[config.mk]
export PLATFORM = ihp-sg13g2
export DESIGN_NAME = ram_programmer
export DESIGN_NICKNAME = d
export VERILOG_FILES = /design/src/rtl/ram_programmer.sv
export SDC_FILE = /design/constraint.sdc
export NUM_CORES = 1
export LEC_CHECK = 0
export ABC_AREA = 1
export ABC_CLOCK_PERIOD_IN_PS = 2250
export BUFFER_PORTS_ARGS = -buffer_cell sg13g2_buf_2
export CORE_AREA = 24 24 87 90
export CTS_CLUSTER_SIZE = 4
export DETAILED_ROUTE_END_ITERATION = 8
export DIE_AREA = 0 0 111 114
export PLACE_DENSITY = 0.7
export SETUP_SLACK_MARGIN = 0.15
export SYNTH_ARGS = -nofsm -noshare
export SYNTH_HDL_FRONTEND = slang
export SYNTH_SLANG_ARGS = --single-unit
[constraint.sdc]
create_clock -name clk -period 2.25 [get_ports clk]
set_input_delay 0.225 -clock clk [delete_from_list [all_inputs] [get_ports clk]]
set_output_delay 0.225 -clock clk [all_outputs]
set_load 0.03 [all_outputs]
[src/rtl/ram_programmer.sv]
// Purpose : loads a byte stream into an async SRAM in program mode; passes the
//           CPU address/read-enable straight through to the SRAM in run mode.
// Latency : 4 cycles per byte (IDLE accept, SETUP, STROBE, RECOVER); 5 with the VERIFY readback.
// Backpr. : in_ready is high only in program-mode IDLE; the loader holds in_valid/in_data until accepted.
//
// Ports:
//   clk, rst                 sole clock; asynchronous active-high reset
//   run_not_prog             1 = CPU owns SRAM, 0 = loader owns SRAM
//   in_valid/in_data/in_ready  loader byte handshake
//   mar_addr, cpu_ce_bar     CPU address and active-low read enable (run mode)
//   sram_addr/sram_wr_data/sram_ce_bar/sram_we_bar/sram_rd_data  SRAM pins
//   prog_done                every location has been written
//   prog_err                 sticky readback mismatch (readback build only)
//
// Build option: define RAM_PROG_VERIFY_EN to add a readback VERIFY cycle after each write.

module ram_programmer #(
  parameter int ADDR_WIDTH = 4,
  parameter int DATA_WIDTH = 8
) (
  input  logic                  clk,
  input  logic                  rst,
  input  logic                  run_not_prog,
  input  logic                  in_valid,
  input  logic [DATA_WIDTH-1:0] in_data,
  output logic                  in_ready,
  input  logic [ADDR_WIDTH-1:0] mar_addr,
  input  logic                  cpu_ce_bar,
  output logic [ADDR_WIDTH-1:0] sram_addr,
  output logic [DATA_WIDTH-1:0] sram_wr_data,
  output logic                  sram_ce_bar,
  output logic                  sram_we_bar,
  input  logic [DATA_WIDTH-1:0] sram_rd_data,
  output logic                  prog_done,
  output logic                  prog_err
);

`ifdef RAM_PROG_VERIFY_EN
  typedef enum logic [2:0] {IDLE, SETUP, STROBE, RECOVER, VERIFY, DONE} state_t;
  logic                  err_q;
`else
  typedef enum logic [2:0] {IDLE, SETUP, STROBE, RECOVER, DONE} state_t;
`endif

  state_t                state;
  logic                  mode_q;
  logic [ADDR_WIDTH-1:0] ptr;
  logic [DATA_WIDTH-1:0] data_q;
  logic                  done_q;
  logic                  ce_q;
  logic                  we_q;

  // CPU owns the bus only once the FSM is parked in IDLE with run mode registered.
  logic run_pass;
  assign run_pass = (state == IDLE) && mode_q;

  // A run->program edge is recognised while parked (IDLE or DONE): mode_q is
  // still 1 and the input has already dropped.
  logic enter_prog;
  assign enter_prog = mode_q && !run_not_prog;

  logic last_addr;
  assign last_addr = (ptr == {ADDR_WIDTH{1'b1}});

  always_ff @(posedge clk or posedge rst) begin
    if (rst) begin
      state  <= IDLE;
      mode_q <= 1'b1;
      ptr    <= '0;
      data_q <= '0;
      done_q <= 1'b0;
      ce_q   <= 1'b1;
      we_q   <= 1'b1;
`ifdef RAM_PROG_VERIFY_EN
      err_q  <= 1'b0;
`endif
    end else begin
      mode_q <= run_not_prog;
      case (state)
        IDLE: begin
          if (enter_prog) begin
            ptr    <= '0;
            done_q <= 1'b0;
`ifdef RAM_PROG_VERIFY_EN
            err_q  <= 1'b0;
`endif
          end else if (!mode_q && in_valid) begin
            data_q <= in_data;
            state  <= SETUP;
          end
        end
        SETUP: begin
          ce_q  <= 1'b0;
          we_q  <= 1'b0;
          state <= STROBE;
        end
        STROBE: begin
          ce_q  <= 1'b1;
          we_q  <= 1'b1;
          state <= RECOVER;
        end
`ifdef RAM_PROG_VERIFY_EN
        RECOVER: begin
          ce_q  <= 1'b0;   // read back the location just written
          state <= VERIFY;
        end
        VERIFY: begin
          ce_q <= 1'b1;
          if (sram_rd_data != data_q)
            err_q <= 1'b1;
          ptr <= ptr + 1'b1;
          if (last_addr) begin
            done_q <= 1'b1;
            state  <= DONE;
          end else begin
            state  <= IDLE;
          end
        end
`else
        RECOVER: begin
          ptr <= ptr + 1'b1;   // wraps to 0 after the last location
          if (last_addr) begin
            done_q <= 1'b1;
            state  <= DONE;
          end else begin
            state  <= IDLE;
          end
        end
`endif
        DONE: begin
          if (mode_q) begin
            state <= IDLE;
            if (!run_not_prog) begin
              ptr    <= '0;
              done_q <= 1'b0;
`ifdef RAM_PROG_VERIFY_EN
              err_q  <= 1'b0;
`endif
            end
          end
        end
        default: state <= IDLE;
      endcase
    end
  end

  // Strobes come straight from flops in program mode; only run-mode pass-through is combinational.
  assign sram_addr    = run_pass ? mar_addr   : ptr;
  assign sram_ce_bar  = run_pass ? cpu_ce_bar : ce_q;
  assign sram_we_bar  = run_pass ? 1'b1       : we_q;
  assign sram_wr_data = data_q;
  assign in_ready     = (state == IDLE) && !mode_q;
  assign prog_done    = done_q;

`ifdef RAM_PROG_VERIFY_EN
  assign prog_err = err_q;
`else
  assign prog_err = 1'b0;
  logic unused_rd;
  assign unused_rd = ^sram_rd_data;
`endif

endmodule

==> results.toml, run 1 <==
[power_and_ir_drop]
pwr-share-clk_pct = 9.3
power.leakage_uw = 0.123
p_sw_uw = 419
powerDensity_nw_per_um2 = 631
p_int_uw = 812
pwr-share-seq_pct = 53.9
max-vdd-ir-drop_mv = 6.47
switching_share_pct = 34.0
pwr-share-comb_pct = 36.8

[logic_synthesis]
yosysTopAreaCellShare_pct = 55.4
synth_cell_type_count = 18
synth_seq_cells = 18
yosys_warnings = 1
synth_nets = 131
avgSynthCellArea_sq_um = 15.0
synth_area_sq_um = 1590
synth.area.top_cells = "dfrbpq_1, nand2_1, nand3_1"
seq_area_frac_synth_pct = 55.4
yosysTopAreaCell = "dfrbpq_1"
netlist_instances = 106

[die]
io_pins = 42
dieArea_sq_um = 12700
core-area_sq_um = 3800
die_h_um = 114
start_util_pct = 41.8
taps = 0
rows = 16
die_w_um = 111

[detailed_routing]
wl_per_cell_um = 23.7
drcViolationCount = 0
drt-total-wl_mm = 3.48
drt-pass1-iter-count = 4
drt_iter0_drc = 51
postRouteAntennaNets = 0
metal3_length_mm = 1.61
viasPerCell = 5.30
vias = 779
dr_wl_metal4_um = 34
wl_metal2_mm = 1.84

[critical_path]
worst-setup-path-type = "flip-flop to output pin"
cp_data_arrival_time_ns = 1.14
slowest_delay_ns = 0.22
start_kind = "flip-flop"
path_cells = "nor2_2, nand3_1, buf_1, a21oi_1, buf_2"
required_ns = 2.03
cp-end-kind = "output pin"
worst_path_max_delay_cell = "dfrbpq_1"
worst-path-max-fanout = 8

[sta]
hold_viol_final = 0
slew_viol_final = 0
period_share_pct = 60.5
worstMarginPinSlew_ns = 0.253
fin_hold_ws_ns = 0.159
fin_crit_ns = 1.36
setup-tns-final_ns = 0
clock.fmax_mhz = 735
skew_ns = 0.00719
drv_fanout = 0
slew_headroom_pct = 89.9
finalSetupViolCount = 0
rsz0062_at_grt = "false"

[finish]
fillers = 235
finish.utilization_pct = 51.3
stdcell_area_sq_um = 1950
nets = 172
antenna_cells = 0
area_growth_pct = 22.6
layout-drive-gt1-share_pct = 28.6

[global_route]
grt_max_degree = 9
grt_pass1_wl_mm = 5.46
grt_antenna_before_repair = 0
grt_remaining_overflow = 0
grt_pass1_vias = 860
grt_usage_pct = 4.05

[clock_network]
cts_root_buffer = "buf_2"
cts_sinks = 18
cts_made_buffers = 5
cts_hold_buffers = 0
h-tree-depth = 2
cts_setup_buffers = 0
clk_pin_slew_ns = 0.06
ctsResizeCount = 0
clock_path_buffers = 2
clk_latency_ns = 0.18
cts_tree = "done"

[status]
outcome = "finished, final reports clean"

[place]
dp_hpwl_mm = 2.87
port-buffer-count = 32
gp_congestion = 0.518
placed_cell_area_sq_um = 1890

[flow_run]
cap_violations = 0

[worst_hold_path]
hold_path.class = "input pin to flip-flop"
[per-layer routing]
layer	global-route usage (%)	up-vias	share of wire, %
Metal1	-	437	-
Metal2	10.1	333	53
Metal3	6.56	9	46
Metal4	0	0	0.98
Metal5	0	-	0
[cells in the mapped netlist]
library cell / n
buf_2: 1
nor4_1: 1
tielo: 1
a21oi_1: 4
o21ai_1: 4
inv_4: 2
dfrbpq_1: 18
nor2_2: 1
nor3_1: 2
nand3_1: 19
nand2_1: 30
nand3b_1: 1
nand2_2: 1
nor2_1: 7
inv_1: 10
buf_1: 2
nand2b_1: 1
nor3_2: 1
[area by class of cell]
type	count	area (sq um)	area share, %
sequential	18	882	45.2
multi-input combinational	72	602	30.9
timing repair buffer	37	327	16.7
inverter	12	76.2	3.91
clock buffer	5	45.4	2.33
clock inverter	2	10.9	0.558
tie	1	7.26	0.372
[cell usage in the layout, fill, tap and decap left out, drive strengths merged]
master	netlist	final
buf	3	42
nand2	31	31
nand3	19	19
dfrbpq	18	18
inv	12	14
nor2	8	8
o21ai	4	4
a21oi	4	4
nor3	3	3
nand2b	1	1
nor4	1	1
nand3b	1	1
tielo	1	1
[stage by stage]
stage                     instances  power [uW]  setup slack [ns]
after detailed placement        140        1130              1.09
after global placement          140        1120              1.11
after floorplan                 106         961              1.21
after CTS                       147        1250             0.879
after global routing            147        1310             0.742
final                           147        1230             0.889
[logic make-up after synthesis]
logic type | Yosys count | share of synthesized area (%)
AOI/OAI and AO/OA | 8 | 4.56
buffers and inverters | 15 | 6.27
DFF | 18 | 55.4
other | 1 | 0.456
and+or+nand+nor | 64 | 33.3
[final timing paths]
path	depth (start not counted)	slack, ns	from	to
setup / recovery	5	0.89	state[0]	sram_addr[0]
min in group asynchronous	2	0.30	rst	state[2]
setup reg to reg	5	1.24	state[2]	sram_wr_data[0]
hold reg to reg	2	0.29	sram_wr_data[4]	sram_wr_data[4]
hold / removal	2	0.16	run_not_prog	mode_q
max in group asynchronous	3	1.65	rst	sram_wr_data[7]
[registers in the layout, indices dropped and copies added, names as in the netlist]
register and cells:
sram_wr_data 8, mode_q 1, prog_done 1, state 3
ptr 4, we_q 1
[worst max-delay path: cells and delay by family (launching register included)]
family / cells / cell delay (ns)
compound gates: 1 / 0.11
buf+inv: 2 / 0.31
simple gates: 2 / 0.31
flops: 1 / 0.22
[power groups by stage]
stage          combinational [uW]  sequential, uW  clock [uW]
3_5_place_dp                  461             671           0
4_1_cts                       464             664         119
5_1_grt                       502             675         135
3_3_place_gp                  447             669           0
6_report                      453             664         114
2_1_floorplan                 233             728           0
(Power assumes the default switching activity.)
==> run 2: changes to the inputs <==
ABC_CLOCK_PERIOD_IN_PS = 1400   (was 2250)
clock period = 1.4 ns   (was 2.25 ns; I/O delays follow)
==> run 2 against run 1 <==
Via count rose by 3.2%. Critical path depth rose by 1. Cell count increased by 1.4%. Critical endpoint is now sram_addr[2]. Design area up 1.0%. Global-route usage fell by 0.14 points. Setup slack worse by 0.62 ns. Non-clock buffer count rose by 2. Highest routed layer unchanged. Sequential power rose by 61%. Power rose by 61%. Worst hold slack got worse by 0.091 ns.
==> results.toml, run 2 (synthesized netlist as in run 1, its figures left out) <==
[power_and_ir_drop]
powerDensity_nw_per_um2 = 1010
pwr-share-seq_pct = 53.7
max-vdd-ir-drop_mv = 10.8
pwr-share-clk_pct = 9.4
p_sw_uw = 672
switching_share_pct = 33.9
power.leakage_uw = 0.123
pwr-share-comb_pct = 37.0
p_int_uw = 1310

[sta]
clock.fmax_mhz = 887
skew_ns = 0.00630
fin_crit_ns = 1.13
slew_headroom_pct = 90.8
drv_fanout = 0
period_share_pct = 80.5
slew_viol_final = 0
finalSetupViolCount = 0
rsz0062_at_grt = "false"
hold_viol_final = 0
worstMarginPinSlew_ns = 0.231
layout_setup_ws_ns = 0.273
fin_hold_ws_ns = 0.0674
setup-tns-final_ns = 0

[clock_network]
cts_root_buffer = "buf_2"
cts_tree = "done"
clk_latency_ns = 0.19
clk_pin_slew_ns = 0.06
clock_path_buffers = 2
cts_hold_buffers = 0
cts_sinks = 18
cts_made_buffers = 5
h-tree-depth = 2

[die]
die_h_um = 114
dieArea_sq_um = 12700
taps = 0
core-area_sq_um = 3800
start_util_pct = 41.8
io_pins = 42
rows = 16
die_w_um = 111

[finish]
nets = 174
area_growth_pct = 23.8
layout-drive-gt1-share_pct = 30.2
antenna_cells = 0
final_cell_mix = "buf_2, nand2_1, nand3_1, dfrbpq_1, inv_1"
largest_reg_flops = 8
layout_commonest_cell = "buf_2"
finish.utilization_pct = 51.8

[place]
dp_hpwl_mm = 2.75
port-buffer-count = 32
gp_congestion = 0.524
dp_slack_ns = 0.299

[critical_path]
required_ns = 1.26
r2r_start = "state[0]"
worst-setup-path-type = "flip-flop to output pin"
start_kind = "flip-flop"
cp_data_arrival_time_ns = 0.99
worstRegToRegCells = 6
cp-startpoint = "state[0]"
worst-path-max-fanout = 8
cp-end-kind = "output pin"

[global_route]
grt_antenna_before_repair = 0
grt_pass1_wl_mm = 5.23
grt_max_degree = 9
grt_pass1_vias = 858
grt_usage_pct = 3.91
grt_remaining_overflow = 0

[worst_hold_path]
hp-start = "run_not_prog"
hold_path.class = "input pin to flip-flop"
whs_path_depth = 2

[detailed_routing]
top_layer = "Metal4"
postRouteAntennaNets = 0
drt-total-wl_mm = 3.32
drcViolationCount = 0
vias = 804
dr_wl_metal4_um = 43
drt-pass1-iter-count = 4
metal3_length_mm = 1.63
wl_per_cell_um = 22.3
drt_iter0_drc = 38
wl_metal2_mm = 1.64
viasPerCell = 5.40

[status]
outcome = "finished, final reports clean"

[flow_run]
cap_violations = 0
[run 2: changes by cell type in the layout (fill, tap and decap cells not counted)]
cell and delta:
buf_1 +1, buf_2 +1, dfrbpq_1 -1, dfrbpq_2 +1
inv_1 -1, inv_2 +1
[run 2: repair_timing]
item	CTS	global route
setup buffers	2	0
setup endpoints to repair	4	5
resized for setup	0	3
pin swaps	2	1
hold endpoints to repair	0	0
[run 2: per-layer routing]
metal   vias to the layer above  global-route usage, %
Metal1                      442                      -
Metal2                      350                   9.49
Metal3                       12                   6.54
Metal4                        0                      0
Metal5                        -                      0
[run 2: worst paths after layout]
check | end | slack [ns]
worst max-delay path | sram_addr[2] | 0.27
max in group asynchronous | state[2] | 0.91
worst max register to register | sram_wr_data[4] | 0.39
worst min-delay path | mode_q | 0.07
min in group asynchronous | ptr[0] | 0.19
worst min register to register | sram_wr_data[5] | 0.29
[run 2: area by class of cell]
class / count / area (sq um)
Fill cell: 224 / 1830
Multi-Input combinational cell: 72 / 602
Clock inverter: 2 / 10.9
Sequential cell: 18 / 884
Tie cell: 1 / 7.26
Clock buffer: 5 / 45.4
Inverter: 12 / 78.0
Timing Repair Buffer: 39 / 343
[run 2: worst max-delay path, stage by stage, from the launching register on]
cell and delay [ns]:
dfrbpq_1 0.23, nor2_2 0.08, nand3_1 0.12, buf_2 0.14, nor2_1 0.07, a21oi_1 0.05
buf_2 0.12
[run 2: per-stage QoR]
stage	power, uW	instances	area [sq um]
floorplan	1540	106	1590
global placement	1790	140	1890
detailed placement	1810	140	1890
CTS	2010	149	1970
global route	2120	149	1970
finish	1990	149	1970
[run 2: power by group through the flow]
stage / clock network [uW] / registers (uW) / logic (uW)
2_1_floorplan: 0 / 1170 / 374
3_3_place_gp: 0 / 1070 / 716
3_5_place_dp: 0 / 1080 / 734
4_1_cts: 194 / 1070 / 745
5_1_grt: 220 / 1090 / 814
6_report: 186 / 1070 / 734
==> run 3: changes to the inputs <==
ABC_CLOCK_PERIOD_IN_PS = 1000   (was 1400)
PLACE_DENSITY = 0.73   (was 0.7)
clock period = 1 ns   (was 1.4 ns; I/O delays follow)
==> run 3 against run 2 <==
The run now ends with setup timing unresolved. Clock skew is 0.00053 ns higher. First-iteration DRC count increased by 66%. Core utilization up 6.5 points. Design area is 13% higher. Via count rose by 5.7%. Largest power group unchanged. Sequential power increased by 40%. Highest routed layer unchanged. Register-to-register slack lost 0.28 ns. Combinational power grew 83%. Sequential share of layout area is 4.8 points lower.
==> results.toml, run 3 (synthesized netlist as in run 1, its figures left out) <==
[status]
outcome = "finished, violations left"
failed_checks = "setup timing"

[detailed_routing]
postRouteAntennaNets = 0
wl_per_cell_um = 23.6
drt-pass1-iter-count = 4
vias = 850
drcViolationCount = 0
viasPerCell = 5.31
drt-total-wl_mm = 3.77
drt_iter0_drc = 63

[sta]
setup-tns-final_ns = -0.00731
period_share_pct = 101
slew_headroom_pct = 90.6
fin_crit_ns = 1.01
worstMarginPinSlew_ns = 0.237
skew_ns = 0.00683
drv_fanout = 0
clock.fmax_mhz = 993
slew_viol_final = 0
hold_viol_final = 0
finalSetupViolCount = 1
rsz0062_at_grt = "true"
layout_setup_ws_ns = -0.00731

[finish]
multiInputGateArea_sq_um = 644
layout_commonest_cell = "buf_2"
fillers = 225
final_cell_mix = "buf_2, nand2_1, nand3_1, dfrbpq_1, inv_1"
seqCellArea_sq_um = 889
area_growth_pct = 39.5
layout-drive-gt1-share_pct = 41.9
largest_reg_flops = 8
nets = 185
finish.utilization_pct = 58.3
antenna_cells = 0
fin_cells = 160

[die]
rows = 16
taps = 0
die_w_um = 111
core-area_sq_um = 3800
dieArea_sq_um = 12700
start_util_pct = 41.8
io_pins = 42
die_h_um = 114

[power_and_ir_drop]
max-vdd-ir-drop_mv = 13.7
power.leakage_uw = 0.111
power_uw = 3100
powerDensity_nw_per_um2 = 1400

[clock_network]
clock_path_buffers = 2
h-tree-depth = 2
cts_tree = "done"
clk_pin_slew_ns = 0.06
cts_sinks = 18
cts_hold_buffers = 0
cts_made_buffers = 5
clk_latency_ns = 0.19
cts_root_buffer = "buf_2"

[flow_run]
cap_violations = 0

[worst_hold_path]
hp-start = "run_not_prog"
hold_path.class = "input pin to flip-flop"

[critical_path]
r2r_start = "state[0]"
cp-startpoint = "state[0]"
cp_data_arrival_time_ns = 0.91
start_kind = "flip-flop"
worst-setup-path-type = "flip-flop to output pin"
worst-path-max-fanout = 3
cp-end-kind = "output pin"
required_ns = 0.90

[global_route]
grt_pass1_vias = 863
grt_pass1_wl_mm = 5.70
grt_antenna_before_repair = 0
grt_usage_pct = 4.28
grt_remaining_overflow = 0
grt_max_degree = 9

[place]
dp_hpwl_mm = 2.76
placedCellCount = 142
port-buffer-count = 32
dp_slack_ns = 0.0852
gp_congestion = 0.540
## run 3: changes by cell type in the layout (fill, tap and decap cells not counted), sizes merged
| cell | change |
|---|---|
| buf | +11 |
## run 3: critical path, stage by stage, from the launching register on
cell	delay [ns]
dfrbpq_2	0.20
nor2_2	0.06
nand3_1	0.10
buf_1	0.11
nor2_1	0.07
a21oi_1	0.04
buf_2	0.12
## run 3: layout make-up
type	count	area share, %
sequential	18	40.1
multi-input combinational	72	29.0
timing repair buffer	50	24.4
inverter	12	3.60
clock buffer	5	2.04
clock inverter	2	0.491
tie	1	0.327
## run 3: final timing paths
check                             endpoint  slack, ns  cells after the start
min in group asynchronous           ptr[0]       0.16                      2
max in group asynchronous  sram_wr_data[0]       0.53                      3
setup reg to reg                  state[2]       0.11                      6
setup / recovery               sram_ce_bar     -0.007                      6
hold / removal                      mode_q       0.03                      2
hold reg to reg            sram_wr_data[3]       0.29                      2
## run 3: stage by stage
stage,hold slack (ns),cell area [sq um]
detailed placement,0.229,1910
floorplan,0.159,1590
global route,0.0142,2220
finish,0.0333,2220
global placement,0.229,1910
CTS,0.0178,2110
## run 3: timing repair
item / in CTS / in global routing
resized for setup: 21 / 12
setup buffers: 8 / 3
pin swaps: 6 / 5
setup endpoints to repair: 21 / 22
## run 3: routing by layer
layer / routed length (um) / global-route usage, %
Metal3: 1760 / 6.59
Metal4: 33 / 0
Metal5: 0 / 0
Metal2: 1980 / 11.1
## run 3: report_power, final
group          internal (uW)  switching, uW
registers               1380            120
logic                    572            764
clock network            105            158
total                   2060           1040
